$ cat config.mk
export PLATFORM = asap7
export DESIGN_NAME = rst_pulse_gen_flat
export DESIGN_NICKNAME = d
export VERILOG_FILES = /design/src/rtl/rst_pulse_gen_if.sv /design/src/rtl/rst_pulse_gen.sv /design/src/flat_wrapper.sv
export SDC_FILE = /design/constraint.sdc
export NUM_CORES = 1
export LEC_CHECK = 0
export BUFFER_PORTS_ARGS = -buffer_cell BUFx2_ASAP7_75t_R
export CAP_MARGIN = 10
export CELL_PAD_IN_SITES_DETAIL_PLACEMENT = 0
export CELL_PAD_IN_SITES_GLOBAL_PLACEMENT = 1
export CORE_MARGIN = 3
export CORE_UTILIZATION = 42
export CORNER = BC
export DETAILED_ROUTE_END_ITERATION = 7
export PLACE_DENSITY_LB_ADDON = 0.1
export REMOVE_ABC_BUFFERS = 1
export SYNTH_ARGS = -nofsm -noshare
export SYNTH_HDL_FRONTEND = slang
export SYNTH_SLANG_ARGS = --single-unit
$ cat constraint.sdc
# times in ps, capacitances in fF
create_clock -name clk -period 170 [get_ports clk]
set_input_delay 8.5 -clock clk [delete_from_list [all_inputs] [get_ports clk]]
set_output_delay 8.5 -clock clk [all_outputs]
set_load 5 [all_outputs]
$ cat src/rtl/rst_pulse_gen_if.sv
// Request/pulse bundle between a reset requester and rst_pulse_gen.
// Carries the raw request in and the clean pulse, busy flag and pulse count out.
interface rst_pulse_gen_if #(
    parameter int unsigned CNT_W = 8
);
    logic             rst_req;
    logic             ar_out;
    logic             busy;
    logic [CNT_W-1:0] pulse_cnt;

    modport master (output rst_req, input ar_out, input busy, input pulse_cnt);
    modport slave  (input rst_req, output ar_out, output busy, output pulse_cnt);
endinterface

$ cat src/rtl/rst_pulse_gen.sv
// Debounces a raw reset request and issues a clean, registered, fixed-width pulse,
// followed by a hold-off window; counts issued pulses with saturation.
module rst_pulse_gen #(
    parameter int unsigned DEB_CYCLES     = 4,
    parameter int unsigned PULSE_CYCLES   = 8,
    parameter int unsigned HOLDOFF_CYCLES = 4,
    parameter int unsigned CNT_W          = 8
) (
    input  logic             clk,
    input  logic             ar,
    rst_pulse_gen_if.slave   bus
);

    typedef enum logic [1:0] {StIdle, StDebounce, StAssert, StHoldoff} state_e;

    localparam logic [CNT_W-1:0] DebLast   = CNT_W'(DEB_CYCLES - 1);
    localparam logic [CNT_W-1:0] PulseLast = CNT_W'(PULSE_CYCLES - 1);
    localparam logic [CNT_W-1:0] HoldLast  = CNT_W'(HOLDOFF_CYCLES - 1);
    localparam logic [CNT_W-1:0] CntMax    = {CNT_W{1'b1}};

    state_e           state_q, state_d;
    logic [CNT_W-1:0] cnt_q, cnt_d;
    logic [CNT_W-1:0] pulse_cnt_q, pulse_cnt_d;
    logic             ar_out_q, ar_out_d;

    always_ff @(posedge clk) begin
        if (ar) begin
            state_q     <= StIdle;
            cnt_q       <= '0;
            pulse_cnt_q <= '0;
            ar_out_q    <= 1'b0;
        end else begin
            state_q     <= state_d;
            cnt_q       <= cnt_d;
            pulse_cnt_q <= pulse_cnt_d;
            ar_out_q    <= ar_out_d;
        end
    end

    always_comb begin
        state_d     = state_q;
        cnt_d       = cnt_q;
        pulse_cnt_d = pulse_cnt_q;
        ar_out_d    = ar_out_q;
        unique case (state_q)
            StIdle: begin
                if (bus.rst_req) begin
                    // A single-cycle debounce skips straight to the pulse.
                    if (DEB_CYCLES == 1) begin
                        state_d  = StAssert;
                        cnt_d    = '0;
                        ar_out_d = 1'b1;
                    end else begin
                        state_d = StDebounce;
                        cnt_d   = CNT_W'(1);
                    end
                end
            end
            StDebounce: begin
                if (!bus.rst_req) begin
                    state_d = StIdle;
                    cnt_d   = '0;
                end else if (cnt_q == DebLast) begin
                    state_d  = StAssert;
                    cnt_d    = '0;
                    ar_out_d = 1'b1;
                end else begin
                    cnt_d = cnt_q + 1'b1;
                end
            end
            StAssert: begin
                if (cnt_q == PulseLast) begin
                    state_d  = StHoldoff;
                    cnt_d    = '0;
                    ar_out_d = 1'b0;
                    if (pulse_cnt_q != CntMax) pulse_cnt_d = pulse_cnt_q + 1'b1;
                end else begin
                    cnt_d = cnt_q + 1'b1;
                end
            end
            StHoldoff: begin
                if (cnt_q == HoldLast) begin
                    state_d = StIdle;
                    cnt_d   = '0;
                end else begin
                    cnt_d = cnt_q + 1'b1;
                end
            end
            default: begin
                state_d = StIdle;
                cnt_d   = '0;
            end
        endcase
    end

    assign bus.ar_out    = ar_out_q;
    assign bus.busy      = (state_q != StIdle);
    assign bus.pulse_cnt = pulse_cnt_q;

endmodule

$ cat src/flat_wrapper.sv
// flat-port wrapper written by rule: the top's interface ports become plain ports
module rst_pulse_gen_flat 
#(
    parameter int unsigned DEB_CYCLES     = 4,
    parameter int unsigned PULSE_CYCLES   = 8,
    parameter int unsigned HOLDOFF_CYCLES = 4,
    parameter int unsigned CNT_W          = 8
)
  (clk, ar, bus_rst_req, bus_ar_out, bus_busy, bus_pulse_cnt);
  rst_pulse_gen_if #(.CNT_W(CNT_W)) bus_i ();
  input  logic clk;
  input  logic ar;
  input wire logic [$bits(bus_i.rst_req)-1:0] bus_rst_req;
  output wire logic [$bits(bus_i.ar_out)-1:0] bus_ar_out;
  output wire logic [$bits(bus_i.busy)-1:0] bus_busy;
  output wire logic [$bits(bus_i.pulse_cnt)-1:0] bus_pulse_cnt;
  assign bus_i.rst_req = bus_rst_req;
  assign bus_ar_out = bus_i.ar_out;
  assign bus_busy = bus_i.busy;
  assign bus_pulse_cnt = bus_i.pulse_cnt;
  rst_pulse_gen #(.DEB_CYCLES(DEB_CYCLES), .PULSE_CYCLES(PULSE_CYCLES), .HOLDOFF_CYCLES(HOLDOFF_CYCLES), .CNT_W(CNT_W)) u_core (.clk(clk), .ar(ar), .bus(bus_i));
endmodule
==> results of run 1 <==
==> sequential cells by signal, indices dropped and copies added (netlist names) <==
| register | count |
|---|---|
| u_core.bus.pulse_cnt | 8 |
| u_core.cnt_q | 8 |
| u_core.state_q | 2 |
| u_core.bus.ar_out | 1 |
==> path summary, 6_finish.rpt <==
check,startpoint,end,slack [ps],depth (start not counted)
worst max-delay path,u_core.cnt_q[0],u_core.bus.pulse_cnt[6],2,5
worst min-delay path,ar,u_core.bus.pulse_cnt[4],6,3
worst max register to register,u_core.cnt_q[0],u_core.bus.pulse_cnt[6],2,5
worst min register to register,u_core.bus.pulse_cnt[0],u_core.bus.pulse_cnt[0],48,2
==> power by group through the flow <==
stage	Clock, mW	Combinational [mW]	Sequential [mW]
floorplan	0	0.0459	0.194
global placement	0	0.0815	0.190
detailed placement	0	0.0817	0.190
CTS	0.122	0.0872	0.181
global route	0.127	0.0925	0.182
finish	0.121	0.0891	0.182
==> worst max-delay path: cells and delay by family, from the launching register on <==
| family | cells | cell delay [ps] |
|---|---|---|
| and+or+nand+nor | 3 | 79 |
| DFF | 1 | 53 |
| buffers and inverters | 1 | 18 |
| AOI/OAI and AO/OA | 1 | 9 |
==> cell usage after synthesis, drive strengths merged <==
master  instances  share of area, %
INV            20               4.5
DFFHQN         19                28
OR3            15               6.8
BUF            13               7.4
NAND2          12               5.4
AO21            8               3.6
NOR2            6               2.7
OA21            6               3.1
OR2             6               2.7
OR4             6               3.1
OA211           5               3.0
AO31            4               4.8
AO32            4               2.4
AOI21           4               2.4
NAND3           4               3.3
AND2            3               1.3
AND3            3               1.5
OAI21           3               1.8
AND4            2               1.1
AO22            2               1.3
AOI211          2               1.8
NOR3            2               1.6
OR5             2               1.2
AND5            1               1.5
AO211           1               1.2
AO221           1              0.75
OAI22           1              0.75
XNOR2           1              0.82
==> metal layers <==
| layer | track usage (%) | wire length, um |
|---|---|---|
| M7 | 0 | 0 |
| M6 | 0 | 0 |
| M5 | 0.516 | 5 |
| M4 | 1.16 | 30 |
| M3 | 6.46 | 208 |
| M2 | 6.79 | 170 |
==> logic make-up (layout without fill, tap and decap cells) <==
logic type,count (synthesis),count (layout),synth area share [%]
buffers and inverters,33,71,11.8
xor gates and xnor gates,1,1,0.820
AOI/OAI and AO/OA,41,41,26.8
and+or+nand+nor,62,62,32.2
DFF,19,19,28.3
==> what timing repair did <==
item	4_1_cts	5_1_grt
hold buffers	3	0
pin swaps	1	0
endpoints found under the hold margin	3	0
gates resized for setup	1	1
setup endpoints to repair	3	6
setup buffers	1	3
==> cell type report <==
cell class,instances,area (um^2)
inverters,20,0.875
flip-flops and latches,19,5.57
fillers,253,19.6
well taps,48,1.40
repair buffers,47,4.18
multi-input cells,104,11.7
clock buffers,4,0.452
==> impl_metrics.tcl, run 1 <==
set metrics [dict create \
    area_delta_synth_final_pct 23.6 \
    cp.arrival_ps 195 \
    clockBufferDepth 2 \
    switchingPower_mw 0.112 \
    hold_class "input port to flip-flop" \
    maxSlewViolCount 0 \
    final-setup-viol-count 0 \
    synth_seq_cells 19 \
    grt_usage_pct 3.12 \
    avgViaCountPerCell 6.24 \
    clkPwrFrac_pct 31.0 \
    io_buffers 12 \
    p_int_mw 0.280 \
    p_leak_nw 17.0 \
    die_area_um2 164 \
    path_cells "BUFx6f -> OR3x1 -> OR5x1 -> OR3x1 -> AOI21x1" \
    rsz0062_at_grt "yes" \
    route.detailed.drc 0 \
    coreArea_um2 43.7 \
    worstMarginPinSlew_ps 54.9 \
    maxCapViolCount 0 \
    cts_tree "built" \
    syn_area_per_cell_um2 0.125 \
    crit_path_end_kind "flip-flop" \
    drive_gt1_share_pct 43.3 \
    maxSlewHeadroom_pct 82.8 \
    ys_warn_count 1 \
    combPwrFrac_pct 22.7 \
    timing_hold_violations_final 0 \
    layout.nets 198 \
    die_y_um 12.8 \
    grt_max_degree 12 \
    final_common_cell "BUFx3" \
    place_congestion 0.509 \
    cp.required_ps 196 \
    cts-root-buf "BUFx2" \
    ant_nets 0 \
    critPathKind "flip-flop to flip-flop" \
    hold_ws_ps 5.57 \
    synthCells 156 \
    dp_slack_ps -3.09 \
    fin_area_um2 24.2 \
    drt_iter0_drc 21 \
    cts.sinks 19 \
    layout.cells.non_filler 242 \
    gr-total-overflow 0 \
    syn_area_um2 19.6 \
    die_w_um 12.8 \
    pwr-share-seq_pct 46.3 \
    finClkSkew_ps 2.50 \
    crit_path_frequent_cell "OR3x1" \
    p_total_mw 0.392 \
    finalCriticalPeriod_ps 168 \
    diodes 0 \
    cts.clk_slew.worst_paths_ps 26 \
    cts_max_level 1 \
    switching_share_pct 28.5 \
    vias 1509 \
    wirelength_um 415 \
    max_freq_mhz 5930 \
    critPathLaunchType "flip-flop" \
    avgRoutedWirePerCell_um 1.71 \
    fin_ws_ps 1.50 \
    cp_slowest_cell "DFFHQNx2" \
    grt_pass1_vias 1432 \
    post_dp_cell_area_um2 23.1 \
    final_util_pct 55.3 \
    p_per_area_mw_per_mm2 16200 \
    place_hpwl_um 329 \
    finalSetupTns_ps 0 \
    initial_core_util_pct 44.7 \
    grt_first_pass_wirelength_um 674 \
    ir_drop_mv 4.63 \
    crit_path_max_fanout 4 \
    synthDistinctLibCells 34 \
    numCtsBuffers 3 \
    slowest_delay_ps 53 \
    placementRows 24 \
    drt_pass1_iterations 2 \
    boundaryPins 13 \
    mostFrequentLayoutCells "27 x BUFx3, 20 x INVx1, 18 x BUFx2" \
    status "complete, no violations" \
    dp_cells 231 \
    insertion_delay_ps 34 \
    ys_seq_area_share_pct 28.3 \
    final.period_utilization_pct 99.1 \
]
Power figures use the tool's default switching activity.
==> run 2: changes to the inputs <==
--- a/config.mk
+++ b/config.mk
@@ -7,10 +7,10 @@
 export LEC_CHECK = 0
 export BUFFER_PORTS_ARGS = -buffer_cell BUFx2_ASAP7_75t_R
 export CAP_MARGIN = 10
-export CELL_PAD_IN_SITES_DETAIL_PLACEMENT = 0
-export CELL_PAD_IN_SITES_GLOBAL_PLACEMENT = 1
+export CELL_PAD_IN_SITES_DETAIL_PLACEMENT = 1
+export CELL_PAD_IN_SITES_GLOBAL_PLACEMENT = 2
 export CORE_MARGIN = 3
-export CORE_UTILIZATION = 42
+export CORE_UTILIZATION = 35
 export CORNER = BC
 export DETAILED_ROUTE_END_ITERATION = 7
 export PLACE_DENSITY_LB_ADDON = 0.1
==> impl_metrics.tcl, run 2 (synthesis results as in run 1) <==
set metrics [dict create \
    layout.nets 195 \
    gr-total-overflow 0 \
    diodes 0 \
    maxSlewHeadroom_pct 81.0 \
    cp.required_ps 200 \
    cts-root-buf "BUFx2" \
    grt_first_pass_wirelength_um 710 \
    drt_pass1_iterations 2 \
    p_per_area_mw_per_mm2 16300 \
    cts.sinks 19 \
    critPathLaunchType "flip-flop" \
    crit_buf_inv 1 \
    cts.clk_slew.worst_paths_ps 28 \
    path_cells "BUFx6f -> OR5x1 -> OR4x1 -> AO32x1 -> NAND2x1" \
    initial_core_util_pct 37.4 \
    vias 1474 \
    place_hpwl_um 347 \
    final_util_pct 45.8 \
    avgViaCountPerCell 6.07 \
    coreArea_um2 52.3 \
    maxCapViolCount 0 \
    timing_hold_violations_final 0 \
    final-setup-viol-count 0 \
    numCtsBuffers 3 \
    drt_iter0_drc 51 \
    boundaryPins 13 \
    mostFrequentLayoutCells "28 x BUFx3, 20 x INVx1, 16 x BUFx2, 16 x DFFHQNx1, 14 x OR3x1" \
    grt_max_degree 16 \
    fin_ws_ps 2.49 \
    crit_path_max_fanout 3 \
    p_leak_nw 16.6 \
    route.detailed.drc 0 \
    finalSetupTns_ps 0 \
    dp_slack_ps -1.15 \
    rsz0062_at_grt "yes" \
    finalCriticalPeriod_ps 168 \
    clockBufferDepth 2 \
    crit_family "simple AND/OR/NAND/NOR gates" \
    die_y_um 13.5 \
    avgRoutedWirePerCell_um 1.84 \
    insertion_delay_ps 36 \
    ir_drop_mv 4.51 \
    finClkSkew_ps 3.58 \
    final_common_cell "BUFx3" \
    worstMarginPinSlew_ps 60.8 \
    final.period_utilization_pct 98.5 \
    regToRegSetupSlack_ps 2 \
    dp_cells 234 \
    grt_usage_pct 3.00 \
    crit_path_end_kind "flip-flop" \
    die_area_um2 182 \
    cts_max_level 1 \
    drive_gt1_share_pct 43.5 \
    dr_wl_m4_um 20 \
    ant_nets 0 \
    cp_slowest_cell "DFFHQNx1" \
    grt_pass1_vias 1484 \
    layout.cells.non_filler 243 \
    max_freq_mhz 5970 \
    wirelength_um 446 \
    slowest_delay_ps 49 \
    placementRows 26 \
    cp.arrival_ps 198 \
    critPathKind "flip-flop to flip-flop" \
    cts_tree "built" \
    status "complete, no violations" \
    drt-m2-wl_um 195 \
    die_w_um 13.5 \
    dr_wl_m3_um 225 \
    place_congestion 0.532 \
    hold_class "input port to flip-flop" \
    area_delta_synth_final_pct 22.6 \
    maxSlewViolCount 0 \
    p_total_mw 0.390 \
    io_buffers 12 \
]
==> run 2: cell types whose count changed in the layout (fill, tap and decap cells not counted), sizes merged <==
cell,change
BUF,-3
==> run 2: stage by stage <==
step	instance area, um^2	hold slack, ps
after floorplan	18.1	3.23
after global placement	23.1	35.9
after detailed placement	23.1	36.3
after CTS	23.8	2.90
after global routing	24.0	3.66
final	24.0	3.92
==> run 2: layout make-up <==
class | instances | area, um^2
fillers | 371 | 28.3
inverters | 20 | 0.875
repair buffers | 44 | 3.83
multi-input cells | 104 | 11.7
flip-flops and latches | 19 | 5.58
clock buffers | 4 | 0.452
well taps | 52 | 1.52
==> run 2: where the power goes <==
group          internal, mW  switching [mW]
clock network        0.0638          0.0592
logic                0.0368          0.0494
registers             0.176         0.00539
total                 0.276           0.114
==> run 2: worst register-to-register path, stage delays in order, from the launching register on <==
cell	delay, ps
DFFHQNx1	49
BUFx6f	18
OR5x1	36
OR4x1	27
AO32x1	24
NAND2x1	10
==> run 2: worst paths after layout <==
check / from / to / cells after the start
min: ar / u_core.cnt_q[6] / 3
min reg2reg: u_core.bus.pulse_cnt[0] / u_core.bus.pulse_cnt[0] / 2
max: u_core.cnt_q[4] / u_core.cnt_q[6] / 5
max reg2reg: u_core.cnt_q[4] / u_core.cnt_q[6] / 5
==> run 2: layer usage <==
metal	part of all wire, %	up-vias	track usage [%]
M2	44	816	6.66
M3	50	30	6.37
M5	0.90	0	0.466
M6	0	0	0
M7	0	-	0
M4	4.5	9	0.830
M1	-	619	-
==> run 2: timing repair <==
action,CTS,global route
hold endpoints to repair,2,0
setup buffers,2,2
hold buffers,1,0
pin swaps,0,2
endpoints found under the setup margin,2,5
resized for setup,1,3
==> run 3: changes to the inputs <==
--- a/config.mk
+++ b/config.mk
@@ -5,8 +5,9 @@
 export SDC_FILE = /design/constraint.sdc
 export NUM_CORES = 1
 export LEC_CHECK = 0
+export ABC_AREA = 1
 export BUFFER_PORTS_ARGS = -buffer_cell BUFx2_ASAP7_75t_R
-export CAP_MARGIN = 10
+export CAP_MARGIN = 25
 export CELL_PAD_IN_SITES_DETAIL_PLACEMENT = 1
 export CELL_PAD_IN_SITES_GLOBAL_PLACEMENT = 2
 export CORE_MARGIN = 3
==> impl_metrics.tcl, run 3 <==
set metrics [dict create \
    status "complete, no violations" \
    coreArea_um2 51.9 \
    synthCells 151 \
    synth_area_leaders "DFFHQNx1 29%, NAND2x1 14%, AOI21x1 9.0%" \
    async_reset_ff_share_pct 0 \
    yosys.area_share.xor_xnor_pct 6.62 \
    yosys.area_share.adder_pct 0 \
    maxSlewHeadroom_pct 81.3 \
    place_hpwl_um 296 \
    crit_path_end_kind "flip-flop" \
    final.period_utilization_pct 98.7 \
    slowest_delay_ps 49 \
    max_freq_mhz 5960 \
    diodes 0 \
    drt_pass1_iterations 2 \
    dr_wl_m4_um 21 \
    drt-m2-wl_um 165 \
    seqCellArea_um2 5.54 \
    drt_iter0_drc 16 \
    synth_seq_cells 19 \
    p_leak_nw 16.9 \
    timing_hold_violations_final 0 \
    vias 1243 \
    finClkSkew_ps 2.52 \
    fillCellCount 377 \
    ys_warn_count 1 \
    synthDistinctLibCells 24 \
    synth.most_common_cell "NAND2x1" \
    avgRoutedWirePerCell_um 1.50 \
    numCtsBuffers 3 \
    grt_pass1_vias 1277 \
    cts-root-buf "BUFx2" \
    ys_seq_area_share_pct 28.6 \
    crit_path_frequent_cell "NOR2x2" \
    gr-total-overflow 0 \
    cts_max_level 1 \
    grt_max_degree 13 \
    multi_input_area_um2 12.4 \
    place_congestion 0.519 \
    synth_compound_area_share_pct 18.4 \
    drive_gt1_share_pct 45.0 \
    syn_area_per_cell_um2 0.128 \
    avgViaCountPerCell 5.12 \
    mostFrequentLayoutCells "31 x NAND2x1, 23 x BUFx3, 19 x DFFHQNx1" \
    final-setup-viol-count 0 \
    cp.required_ps 198 \
    top_layer "M5" \
    wirelength_um 365 \
    placementRows 26 \
    cp.arrival_ps 195 \
    maxCapViolCount 0 \
    insertion_delay_ps 35 \
    boundaryPins 13 \
    synth_top_area_cell "DFFHQNx1" \
    grt_first_pass_wirelength_um 606 \
    cts.clk_slew.worst_paths_ps 27 \
    dr_wl_m3_um 170 \
    die_area_um2 181 \
    finalSetupTns_ps 0 \
    cts_tree "built" \
    route.detailed.drc 0 \
    grt_usage_pct 2.59 \
    die_y_um 13.4 \
    syn_area_um2 19.4 \
    ir_drop_mv 4.95 \
    worstMarginPinSlew_ps 59.7 \
    cts.sinks 19 \
    maxSlewViolCount 0 \
    layout.nets 195 \
    synth_simple_gate_area_share_pct 38.6 \
    clockBufferDepth 2 \
    cp_slowest_cell "DFFHQNx1" \
    final_common_cell "NAND2x1" \
    synth_comb_area_leader "simple AND/OR/NAND/NOR gates" \
    rsz0062_at_grt "yes" \
    area_delta_synth_final_pct 26.2 \
    ant_nets 0 \
    synth_top_cell_area_share_pct 28.6 \
    synthTopCellsByCount "32 x NAND2x1, 19 x DFFHQNx1, 15 x AOI21x1, 15 x INVx1, 10 x NOR2x1" \
    initial_core_util_pct 37.3 \
    hold_class "input port to flip-flop" \
    postSynth.topFlopCell "DFFHQNx1" \
    path_cells "NOR2x2 -> INVx2 -> NOR2x2 -> NAND3x2 -> INVx2 -> OAI21x1 -> NOR2x1 -> NOR2x2" \
    final_util_pct 47.1 \
    p_per_area_mw_per_mm2 23200 \
    critPathKind "flip-flop to flip-flop" \
    finalCriticalPeriod_ps 168 \
    io_buffers 12 \
    die_w_um 13.4 \
    crit_path_max_fanout 6 \
    critPathLaunchType "flip-flop" \
]
-- run 3: changes by cell type after synthesis, moves of 5 or more --
cell,change
AO21x1,-5
AOI21x1,+11
INVx1,-5
INVx2,+7
NAND2x1,+20
NOR2x2,+8
OAI21x1,+5
OR2x2,-5
OR3x1,-14
OR4x1,-6
XOR2x2,+8
-- run 3: per-stage QoR --
stage,hold WS (ps),total power [mW],cells,worst slack [ps],area (um^2)
final,12.0,0.568,243,2.20,24.5
after global routing,11.8,0.589,243,-5.34,24.5
after CTS,11.2,0.565,236,0.196,23.7
after detailed placement,41.3,0.445,231,-0.691,23.2
after global placement,41.0,0.444,231,-1.82,23.2
after floorplan,3.23,0.392,149,2.07,19.2
-- run 3: path summary, 6_finish.rpt --
check / start / slack (ps) / cells after the start / to
worst max register to register: u_core.cnt_q[0] / 2 / 8 / u_core.bus.pulse_cnt[1]
worst min-delay path: ar / 12 / 4 / u_core.bus.pulse_cnt[2]
worst min register to register: u_core.bus.pulse_cnt[7] / 45 / 1 / u_core.bus.pulse_cnt[7]
worst max-delay path: u_core.cnt_q[0] / 2 / 8 / u_core.bus.pulse_cnt[1]
-- run 3: kinds of logic after synthesis --
family                 count (synthesis)
AND/OR/NAND/NOR                       66
flip-flops                            19
AO/OA/AOI/OAI                         32
buffers and inverters                 26
XOR/XNOR                               8
-- run 3: layer usage --
metal  track usage [%]  vias up
M1                   -      544
M2                5.69      667
M3                5.06       22
M4                1.08       10
M5               0.669        0
M6                   0        0
M7                   0        -
-- run 3: critical path, delay by kind of cell, from the launching register on --
family	cells	cell delay, ps
flip-flops	1	49
AO/OA/AOI/OAI	1	16
buffers and inverters	2	21
AND/OR/NAND/NOR	5	70
-- run 3: what timing repair did --
item,4_1_cts,5_1_grt
gates resized for setup,0,2
hold endpoints to repair,1,0
setup endpoints to repair,0,14
setup buffers,0,7
hold buffers,1,0
-- run 3: layout make-up --
cell class	count	area share (%)
multi-input combinational	106	50.7
tap	52	6.20
inverter	24	5.30
sequential	19	22.6
clock buffer	4	1.85
timing repair buffer	38	13.3
-- run 3: power breakdown --
group | switching [mW] | total (mW) | internal [mW]
Combinational | 0.135 | 0.240 | 0.105
Clock | 0.0591 | 0.123 | 0.0639
Sequential | 0.0144 | 0.205 | 0.191
